$ cat src/rtl/read_address_counter.sv
// Read-side pointer for a small register file: one-hot read ring, occupancy
// tracking against write pulses, registered read address with a valid strobe.
module read_address_counter #(
  parameter int DEPTH = 15
) (
  input  logic       clk,
  input  logic       rst,
  input  logic       Start,
  input  logic       wr_en,
  input  logic       rd_req,
  output logic [3:0] ReadReg,
  output logic       rd_valid,
  output logic       empty,
  output logic       full,
  output logic [3:0] count,
  output logic       overflow
);

  localparam logic [3:0] DEPTH_L = 4'(DEPTH);

  logic [DEPTH-1:0] ring_q, ring_d;
  logic [3:0]       read_reg_q, read_reg_d;
  logic             rd_valid_q, rd_valid_d;
  logic [3:0]       count_q, count_d;
  logic             overflow_q, overflow_d;

  logic             empty_w, full_w, rd_acc, wr_acc;
  logic [3:0]       ptr_addr;

  assign empty_w = (count_q == 4'd0);
  assign full_w  = (count_q == DEPTH_L);
  assign rd_acc  = Start && rd_req && !empty_w;
  // A read in the same cycle frees the slot the write would otherwise lack.
  assign wr_acc  = Start && wr_en && (!full_w || rd_acc);

  always_comb begin
    ptr_addr = '0;
    for (int k = 0; k < DEPTH; k++)
      if (ring_q[k]) ptr_addr = ptr_addr | 4'(k);
  end

  always_comb begin
    ring_d     = ring_q;
    read_reg_d = read_reg_q;
    rd_valid_d = rd_acc;
    count_d    = count_q;
    overflow_d = overflow_q;
    if (rd_acc) begin
      read_reg_d = ptr_addr;
      ring_d     = {ring_q[DEPTH-2:0], ring_q[DEPTH-1]};
    end
    if (wr_acc && !rd_acc)      count_d = count_q + 4'd1;
    else if (rd_acc && !wr_acc) count_d = count_q - 4'd1;
    if (Start && wr_en && full_w && !rd_acc) overflow_d = 1'b1;
  end

  always_ff @(posedge clk) begin
    if (rst) begin
      ring_q     <= DEPTH'(1);
      read_reg_q <= '0;
      rd_valid_q <= 1'b0;
      count_q    <= '0;
      overflow_q <= 1'b0;
    end else begin
      ring_q     <= ring_d;
      read_reg_q <= read_reg_d;
      rd_valid_q <= rd_valid_d;
      count_q    <= count_d;
      overflow_q <= overflow_d;
    end
  end

  assign ReadReg  = read_reg_q;
  assign rd_valid = rd_valid_q;
  assign count    = count_q;
  assign empty    = empty_w;
  assign full     = full_w;
  assign overflow = overflow_q;

endmodule

$ cat config.mk
export PLATFORM = asap7
export DESIGN_NAME = read_address_counter
export DESIGN_NICKNAME = d
export VERILOG_FILES = /design/src/rtl/read_address_counter.sv
export SDC_FILE = /design/constraint.sdc
export NUM_CORES = 1
export LEC_CHECK = 0
export BUFFER_PORTS_ARGS = -buffer_cell BUFx2_ASAP7_75t_R
export CORE_MARGIN = 2.5
export CORE_UTILIZATION = 49
export CORNER = TC
export CTS_CLUSTER_SIZE = 14
export DETAILED_ROUTE_END_ITERATION = 7
export HOLD_SLACK_MARGIN = 6.0
export PLACE_DENSITY = 0.79
export SLEW_MARGIN = 20
export SYNTH_ARGS = -nofsm -noshare
export SYNTH_HDL_FRONTEND = slang
export SYNTH_SLANG_ARGS = --single-unit
$ cat constraint.sdc
# times in ps, capacitances in fF
create_clock -name clk -period 390 [get_ports clk]
set_clock_uncertainty 10 [all_clocks]
set_input_delay 78 -clock clk [delete_from_list [all_inputs] [get_ports clk]]
set_output_delay 78 -clock clk [all_outputs]
set_load 3 [all_outputs]
==> flow_summary.yaml, run 1 <==
floorplanning:
  die-area_sq_um: 119
  initial_core_util_pct: 51.5
  die-height_microns: 10.9
  die_width_microns: 10.9
  rows: 21
  coreArea_sq_um: 33.1
  ios: 17
worst_setup_path:
  rrSetupSlack_ps: 55
  cp.arrival_ps: 382
  cp-startpoint: "count[0]"
  ff2ff_path_depth: 8
  cp.required_ps: 437
  startpoint_type: "flop"
  worstReg2RegStart: "count[0]"
  crit_path_end: "count[2]"
  setup.worst_path.end_class: "flop"
  crit_path_max_fanout: 7
  rr_endpoint: "count[2]"
  critPathKind: "flop to flop"
synth:
  synthCells: 126
  synth_cell_type_count: 25
  synth_nets: 132
  ys_ff_latch: 25
  synth_top_area_cell: "DFFHQNx1"
  syn_avg_cell_area_sq_um: 0.135
  ys_seq_area_share_pct: 42.8
  synth_top_cell_area_share_pct: 42.8
  yosys-top-cells-area: "DFFHQNx1 (43%), OA211x2 (11%), NAND2x1 (9.3%)"
  netlist_area_sq_um: 17.0
  yosysWarningCount: 1
drt:
  vias: 1135
  wl_m4_microns: 17
  wl_m2_microns: 120
  post_drt_via_cell_ratio: 6.27
  wl_m3_microns: 140
  drt-total-wl_microns: 294
  drcViolationCount: 0
  drtAntennaViolNets: 0
  post_drt_wl_per_cell_microns: 1.62
  drt_iter0_markers: 9
  first_pass_iters: 2
final_layout:
  area_delta_synth_final_pct: 13.3
  diodes: 0
  drive_gt1_share_pct: 31.7
  fill_cells: 185
  layout.nets: 146
sta:
  finalMaxSlewViolations: 0
  setup_viol: 0
  slew_headroom_pct: 69.0
  finalHoldViolCount: 0
  fin_setup_tns_ps: 0
  min_period_ps: 335
  rsz0062_at_grt: "false"
  tightest_slew_ps: 99.2
  timing.final.crit_share_pct: 85.8
  fmax_ghz: 2.99
clocking:
  clkTransAtPathRegs_ps: 43
  postCtsSetupBuffers: 0
  cts_sinks: 25
  cts_root_buffer: "BUFx2"
  clock_latency_ps: 52
  ctsResizeCount: 0
  cts.path.max_buffers: 2
  htree_levels: 1
  cts_tree: "built"
  cts-buffers-inserted: 3
  ctsHoldBuffers: 0
global_routing:
  first_global_vias: 1077
  grt_max_degree: 23
  track_usage_pct: 3.06
  overflow: 0
  grt_first_pass_wirelength_microns: 491
power_and_ir_drop:
  combPwrFrac_pct: 19.6
  intPower_mw: 0.135
  power_leakage_nw: 16.4
  swShare_pct: 27.2
  power.share.sequential_pct: 49.2
  pwr-share-clk_pct: 31.2
  p_switching_mw: 0.0502
  power_mw: 0.185
  p_per_area_nw_per_um2: 9590
  ir_worst_vdd_mv: 8.97
run_status:
  run_status: "complete, no violations"
placed_design:
  port_buffers: 16
  dp_hpwl_microns: 222
  place_congestion: 0.473
min_path:
  hold_class: "input port to flop"
job:
  drv_cap: 0
## placed cells by master (no fill, tap or decap), drive strengths merged, types with 2 or more instances in the layout
master / synthesis / routed
AND2: 3 / 3
AND3: 2 / 2
AND4: 7 / 7
AND5: 2 / 2
AO21: 2 / 2
AOI211: 3 / 3
AOI221: 2 / 2
BUF: 8 / 21
DFFHQN: 25 / 25
INV: 21 / 21
NAND2: 18 / 18
NOR2: 2 / 2
OA211: 16 / 16
OAI21: 3 / 3
OR3: 3 / 3
OR4: 3 / 3
## area by class of cell
| class | count | area, sq um | area share (%) |
|---|---|---|---|
| tap | 42 | 1.22 | 6.35 |
| clock buffer | 4 | 0.656 | 3.40 |
| sequential | 25 | 7.29 | 37.8 |
| inverter | 21 | 0.919 | 4.77 |
| timing repair buffer | 17 | 1.25 | 6.51 |
| multi-input combinational | 72 | 7.93 | 41.1 |
## critical path: stages (launching register included)
cell and delay [ps]:
DFFHQNx1 82, AND4x1 43, OA211x2 39, INVx1 16, FAx1 22, INVx1 20, OR4x1 44, OA211x2 39
AO21x2 26
## how the worst min path moves through the flow
| stage | from | end | slack, ps | cells after the start |
|---|---|---|---|---|
| after floorplan | ReadReg[1] | ReadReg[1] | 47 | 1 |
| after global routing | rst | count[0] | 35 | 2 |
| final | rst | count[0] | 35 | 2 |
| after global placement | ReadReg[3] | ReadReg[3] | 49 | 1 |
| after detailed placement | ReadReg[1] | ReadReg[1] | 48 | 1 |
| after CTS | rst | count[0] | 35 | 2 |
## state kept, by name, summed over array words and instances (netlist names)
name,cells
ReadReg,4
count,4
rd_valid,1
overflow,1
ring_q,15
## synth_stat cells (all sizes together)
cell	n
AND2	3
AND3	2
AND4	7
AND5	2
AO21	2
AOI21	1
AOI211	3
AOI221	2
BUF	8
DFFHQN	25
FA	1
INV	21
NAND2	18
NAND3	1
NOR2	2
NOR3	1
OA21	1
OA211	16
OAI21	3
OR2	1
OR3	3
OR4	3
## metal layers
| metal | track usage [%] | share of wire, % | up-vias |
|---|---|---|---|
| M7 | 0 | 0 | - |
| M6 | 0 | 0 | 0 |
| M5 | 1.49 | 5.1 | 0 |
| M4 | 0.930 | 5.8 | 13 |
| M3 | 5.58 | 48 | 59 |
| M2 | 6.91 | 41 | 607 |
| M1 | - | - | 456 |
## stage by stage
stage | util [%] | instances | worst slack [ps] | hold slack [ps] | area (sq um)
floorplan | - | 126 | 50.6 | 46.7 | 17.0
global placement | 56.3 | 177 | 38.7 | 48.6 | 18.6
detailed placement | 56.3 | 177 | 32.5 | 48.2 | 18.6
CTS | 58.3 | 181 | 57.1 | 34.8 | 19.3
global route | 58.3 | 181 | 48.7 | 34.8 | 19.3
finish | 58.3 | 181 | 55.3 | 35.3 | 19.3
## power groups by stage
stage / logic (mW) / clock network (mW) / registers (mW)
finish: 0.0363 / 0.0576 / 0.0909
detailed placement: 0.0365 / 0 / 0.0944
floorplan: 0.0336 / 0 / 0.0932
global route: 0.0383 / 0.0599 / 0.0914
CTS: 0.0367 / 0.0580 / 0.0909
global placement: 0.0359 / 0 / 0.0943
## logic make-up (layout without fill, tap and decap cells)
group	after synthesis	count (layout)	share of synthesized area, %
buffers and inverters	29	42	10.5
and+or+nand+nor	43	43	24.5
AOI/OAI and AO/OA	28	28	20.9
adders and majority gates	1	1	1.20
DFF	25	25	42.8
Note: power is estimated with default switching activity, not from simulation.
==> run 2, diff against run 1 <==
==> constraint.sdc (replaced) <==
# times in ps, capacitances in fF
create_clock -name clk -period 360 [get_ports clk]
set_clock_uncertainty 10 [all_clocks]
set_input_delay 72 -clock clk [delete_from_list [all_inputs] [get_ports clk]]
set_output_delay 72 -clock clk [all_outputs]
set_load 3 [all_outputs]
==> flow_summary.yaml, run 2 (synthesized netlist as in run 1, its figures left out) <==
final_layout:
  area_delta_synth_final_pct: 14.8
  drive_gt1_share_pct: 33.1
  fin_area_sq_um: 19.5
  post-route-util_pct: 59.1
  final_cell_mix: "DFFHQNx1 (25), INVx1 (21), BUFx2 (19)"
  largest_register: "ring_q"
  layout.nets: 149
  largest_reg_flops: 15
  mostFrequentLayoutCell: "DFFHQNx1"
  diodes: 0
run_status:
  run_status: "complete, no violations"
worst_setup_path:
  crit_chain: "AND4x1 > OA211x2 > INVx1 > FAx1 > INVx1 > OR4x1 > OA211x2 > AO21x2"
  cp.arrival_ps: 369
  cp.required_ps: 407
  worstReg2RegStart: "count[1]"
  crit_path_max_fanout: 5
  critPathKind: "flop to flop"
  rr_endpoint: "count[2]"
  setup.worst_path.end_class: "flop"
  rrSetupSlack_ps: 38
  startpoint_type: "flop"
  slowest_stage: "DFFHQNx1"
  ff2ff_path_depth: 8
  slowest_delay_ps: 73
global_routing:
  first_global_vias: 1090
  track_usage_pct: 3.16
  overflow: 0
  grt_first_pass_wirelength_microns: 500
  grt_max_degree: 23
placed_design:
  placement.cell_area_sq_um: 18.9
  place_congestion: 0.473
  dp_slack_ps: 19.9
  dp_hpwl_microns: 231
  port_buffers: 16
power_and_ir_drop:
  ir_worst_vdd_mv: 6.44
  power_leakage_nw: 16.9
  pwr-share-clk_pct: 31.1
  p_per_area_nw_per_um2: 10300
  combPwrFrac_pct: 20.6
  p_switching_mw: 0.0551
  power.share.sequential_pct: 48.4
  intPower_mw: 0.147
  swShare_pct: 27.3
sta:
  slew_headroom_pct: 67.7
  fin_setup_tns_ps: 0
  rsz0062_at_grt: "false"
  fmax_ghz: 3.11
  tightest_slew_ps: 103
  worst_hold_slack_ps: 28.2
  min_period_ps: 322
  setup_viol: 0
  timing.final.crit_share_pct: 89.4
  finalMaxSlewViolations: 0
  worst_slack_ps: 38.3
  finalHoldViolCount: 0
drt:
  drt_iter0_markers: 23
  drcViolationCount: 0
  post_drt_via_cell_ratio: 6.24
  wl_m3_microns: 146
  first_pass_iters: 2
  post_drt_wl_per_cell_microns: 1.64
  routed.top_layer: "M5"
  wl_m2_microns: 115
  wl_m4_microns: 24
  drtAntennaViolNets: 0
  vias: 1149
  drt-total-wl_microns: 302
floorplanning:
  rows: 21
  initial_core_util_pct: 51.5
  die-area_sq_um: 119
  coreArea_sq_um: 33.1
  die_width_microns: 10.9
  die-height_microns: 10.9
  ios: 17
min_path:
  min_to: "ReadReg[3]"
  min_from: "rst"
  whs_path_depth: 2
  hold_class: "input port to flop"
clocking:
  htree_levels: 1
  cts_tree: "built"
  cts-buffers-inserted: 3
  postCtsSetupBuffers: 0
  cts_sinks: 25
  cts.path.max_buffers: 2
  clock_latency_ps: 52
  ctsHoldBuffers: 0
  cts_root_buffer: "BUFx2"
  ctsResizeCount: 0
  clkTransAtPathRegs_ps: 46
job:
  drv_cap: 0
-- run 2: cell types whose count changed in the layout (fill, tap and decap cells not counted) --
cell,previous run,this run
BUFx3,1,4
-- run 2: how the worst max path moves through the flow --
stage,startpoint,endpoint,slack [ps],cells past startpoint
6_report,count[1],count[2],38,8
2_1_floorplan,count[2],count[2],21,9
3_3_place_gp,wr_en,count[2],26,9
5_1_grt,count[1],count[2],33,8
4_1_cts,count[1],count[2],39,8
3_5_place_dp,wr_en,count[2],20,9
-- run 2: final cells by class --
cell class                 instances  area (sq um)
clock buffer                       4         0.656
multi-input combinational         72          7.93
fill                             176          13.5
sequential                        25          7.29
inverter                          21         0.919
timing repair buffer              20          1.52
tap                               42          1.22
-- run 2: power by group through the flow --
stage | Clock (mW) | Sequential [mW] | Combinational [mW]
2_1_floorplan | 0 | 0.101 | 0.0364
3_3_place_gp | 0 | 0.101 | 0.0409
3_5_place_dp | 0 | 0.101 | 0.0417
4_1_cts | 0.0632 | 0.0976 | 0.0418
5_1_grt | 0.0655 | 0.0981 | 0.0438
6_report | 0.0628 | 0.0976 | 0.0415
-- run 2: routing by layer --
| layer | global-route usage, % | vias up |
|---|---|---|
| M7 | 0 | - |
| M3 | 5.80 | 65 |
| M6 | 0 | 0 |
| M5 | 1.62 | 0 |
| M4 | 0.997 | 14 |
| M1 | - | 462 |
| M2 | 6.97 | 608 |
-- run 2: worst max-delay path: cells and delay by family, from the launching register on --
family                   cells  cell delay (ps)
AO/OA/AOI/OAI                3              102
AND/OR/NAND/NOR              2               84
flip-flops                   1               73
buffers and inverters        2               36
adder cells (fa/ha/maj)      1               23
-- run 2: stage by stage --
stage	total power, mW	instances
finish	0.202	184
floorplan	0.137	126
global route	0.207	184
CTS	0.203	184
global placement	0.142	180
detailed placement	0.143	180
==> run 3, diff against run 2 <==
--- a/config.mk
+++ b/config.mk
@@ -5,6 +5,7 @@
 export SDC_FILE = /design/constraint.sdc
 export NUM_CORES = 1
 export LEC_CHECK = 0
+export ABC_AREA = 1
 export BUFFER_PORTS_ARGS = -buffer_cell BUFx2_ASAP7_75t_R
 export CORE_MARGIN = 2.5
 export CORE_UTILIZATION = 49
==> flow_summary.yaml, run 3 <==
clocking:
  cts-buffers-inserted: 3
  cts_sinks: 25
  cts.path.max_buffers: 2
  clkTransAtPathRegs_ps: 42
  htree_levels: 1
  cts_root_buffer: "BUFx2"
  ctsHoldBuffers: 0
  cts_tree: "built"
  postCtsSetupBuffers: 0
  ctsResizeCount: 0
  clock_latency_ps: 50
sta:
  slew_headroom_pct: 69.6
  rsz0062_at_grt: "false"
  fmax_ghz: 3.18
  timing.final.crit_share_pct: 87.3
  tightest_slew_ps: 97.3
  setup_viol: 0
  finalHoldViolCount: 0
  fin_setup_tns_ps: 0
  finalMaxSlewViolations: 0
  min_period_ps: 314
  worst_hold_slack_ps: 42.8
synth:
  synth-main-ff-cell: "DFFHQNx1"
  syn_avg_cell_area_sq_um: 0.136
  synth_top_cell_area_share_pct: 40.7
  synth_most_common_cell: "DFFHQNx1"
  synth_nets: 138
  async_reset_ff_share_pct: 0
  synth_top_area_cell: "DFFHQNx1"
  synth_cell_type_count: 23
  ys_seq_area_share_pct: 40.7
  synthCells: 132
  ys_ff_latch: 25
  netlist_area_sq_um: 17.9
  netlist_top_cells_count: "DFFHQNx1 (25), AOI21x1 (24), AO21x1 (19), INVx1 (14), NOR2x1 (8)"
  yosysWarningCount: 1
  yosys-top-cells-area: "DFFHQNx1 (41%), AOI21x1 (16%), AO21x1 (9.3%)"
floorplanning:
  die_width_microns: 11.0
  initial_core_util_pct: 52.7
  rows: 21
  die-height_microns: 11.0
  coreArea_sq_um: 34.0
  die-area_sq_um: 122
  ios: 17
worst_setup_path:
  cp.arrival_ps: 343
  cp.required_ps: 389
  critPathKind: "flop to flop"
  slowest_stage: "DFFHQNx1"
  startpoint_type: "flop"
  path_delay_family: "simple AND/OR/NAND/NOR gates"
  rrSetupSlack_ps: 46
  setup.worst_path.end_class: "flop"
  crit_path_max_fanout: 7
  slowest_delay_ps: 91
  path_buf_inv: 0
  crit_chain: "NOR2x1 > AOI21x1 > NAND2x2 > FAx1 > XNOR2x2 > AND3x1 > NOR2x1 > AOI21x1"
final_layout:
  drive_gt1_share_pct: 24.3
  seq_area_sq_um: 7.29
  fin_area_sq_um: 20.1
  final_cell_mix: "DFFHQNx1 (25), AOI21x1 (24), AO21x1 (19), BUFx2 (19), INVx1 (14)"
  post-route-util_pct: 59.3
  multi_input_area_sq_um: 9.11
  layout.nets: 155
  largest_reg_flops: 15
  stdcell_count: 190
  mostFrequentLayoutCell: "DFFHQNx1"
  area_delta_synth_final_pct: 12.4
  fill_cells: 190
  largest_register: "ring_q"
  diodes: 0
drt:
  drt-total-wl_microns: 290
  first_pass_iters: 2
  post_drt_via_cell_ratio: 5.97
  post_drt_wl_per_cell_microns: 1.53
  vias: 1134
  wl_m2_microns: 123
  wl_m4_microns: 15
  drcViolationCount: 0
  drt_iter0_markers: 8
  drtAntennaViolNets: 0
  wl_m3_microns: 141
placed_design:
  dp.cells: 186
  place_congestion: 0.505
  dp_hpwl_microns: 236
  port_buffers: 16
  placement.cell_area_sq_um: 19.7
global_routing:
  grt_first_pass_wirelength_microns: 522
  grt_max_degree: 24
  first_global_vias: 1136
  overflow: 0
  track_usage_pct: 3.12
power_and_ir_drop:
  power_leakage_nw: 16.9
  ir_worst_vdd_mv: 2.80
  p_per_area_nw_per_um2: 9790
run_status:
  run_status: "complete, no violations"
job:
  drv_cap: 0
min_path:
  hold_class: "flop to flop"
-- run 3: cell types whose count changed after synthesis, sizes merged, moves of 7 or more --
cell   previous run  this run
OA211            16         1
NAND2            18         9
AOI21             1        24
AO21              2        19
AND4              7         0
-- run 3: cells by family (layout without fill, tap and decap cells) --
logic type               count (synthesis)  count (layout)  share of synthesized area (%)
AND/OR/NAND/NOR                         35              35                           20.3
flip-flops                              25              25                           40.7
adder cells (fa/ha/maj)                  1               1                           1.14
XOR/XNOR                                 1               1                          0.895
buffers and inverters                   22              38                           8.46
AO/OA/AOI/OAI                           48              48                           28.5
-- run 3: per-layer routing --
| layer | vias to the layer above | part of all wire [%] | global-route usage (%) |
|---|---|---|---|
| M1 | 471 | - | - |
| M7 | - | 0 | 0 |
| M5 | 0 | 3.1 | 0.833 |
| M2 | 605 | 42 | 6.83 |
| M6 | 0 | 0 | 0 |
| M3 | 46 | 49 | 6.33 |
| M4 | 12 | 5.2 | 1.11 |
-- run 3: area by class of cell --
type	instances	area share, %
sequential	25	36.2
timing repair buffer	19	7.09
inverter	15	3.33
clock buffer	4	2.10
tap	42	6.08
multi-input combinational	85	45.2
-- run 3: final timing paths --
path | start | cells past startpoint | endpoint
max | count[3] | 8 | count[2]
max reg2reg | count[3] | 8 | count[2]
min reg2reg | overflow | 1 | overflow
min | overflow | 1 | overflow
-- run 3: power breakdown --
group / leakage, nW / internal [mW] / switching (mW)
clock network: 0.512 / 0.0203 / 0.0245
registers: 5.54 / 0.0933 / 0.00757
logic: 10.8 / 0.0227 / 0.0288
total: 16.9 / 0.136 / 0.0608
-- run 3: per-stage QoR --
| step | total power [mW] | setup WS [ps] |
|---|---|---|
| 2_1_floorplan | 0.150 | 68.7 |
| 3_5_place_dp | 0.157 | 48.3 |
| 6_report | 0.197 | 45.8 |
| 4_1_cts | 0.199 | 45.6 |
| 5_1_grt | 0.204 | 32.0 |
| 3_3_place_gp | 0.156 | 58.4 |
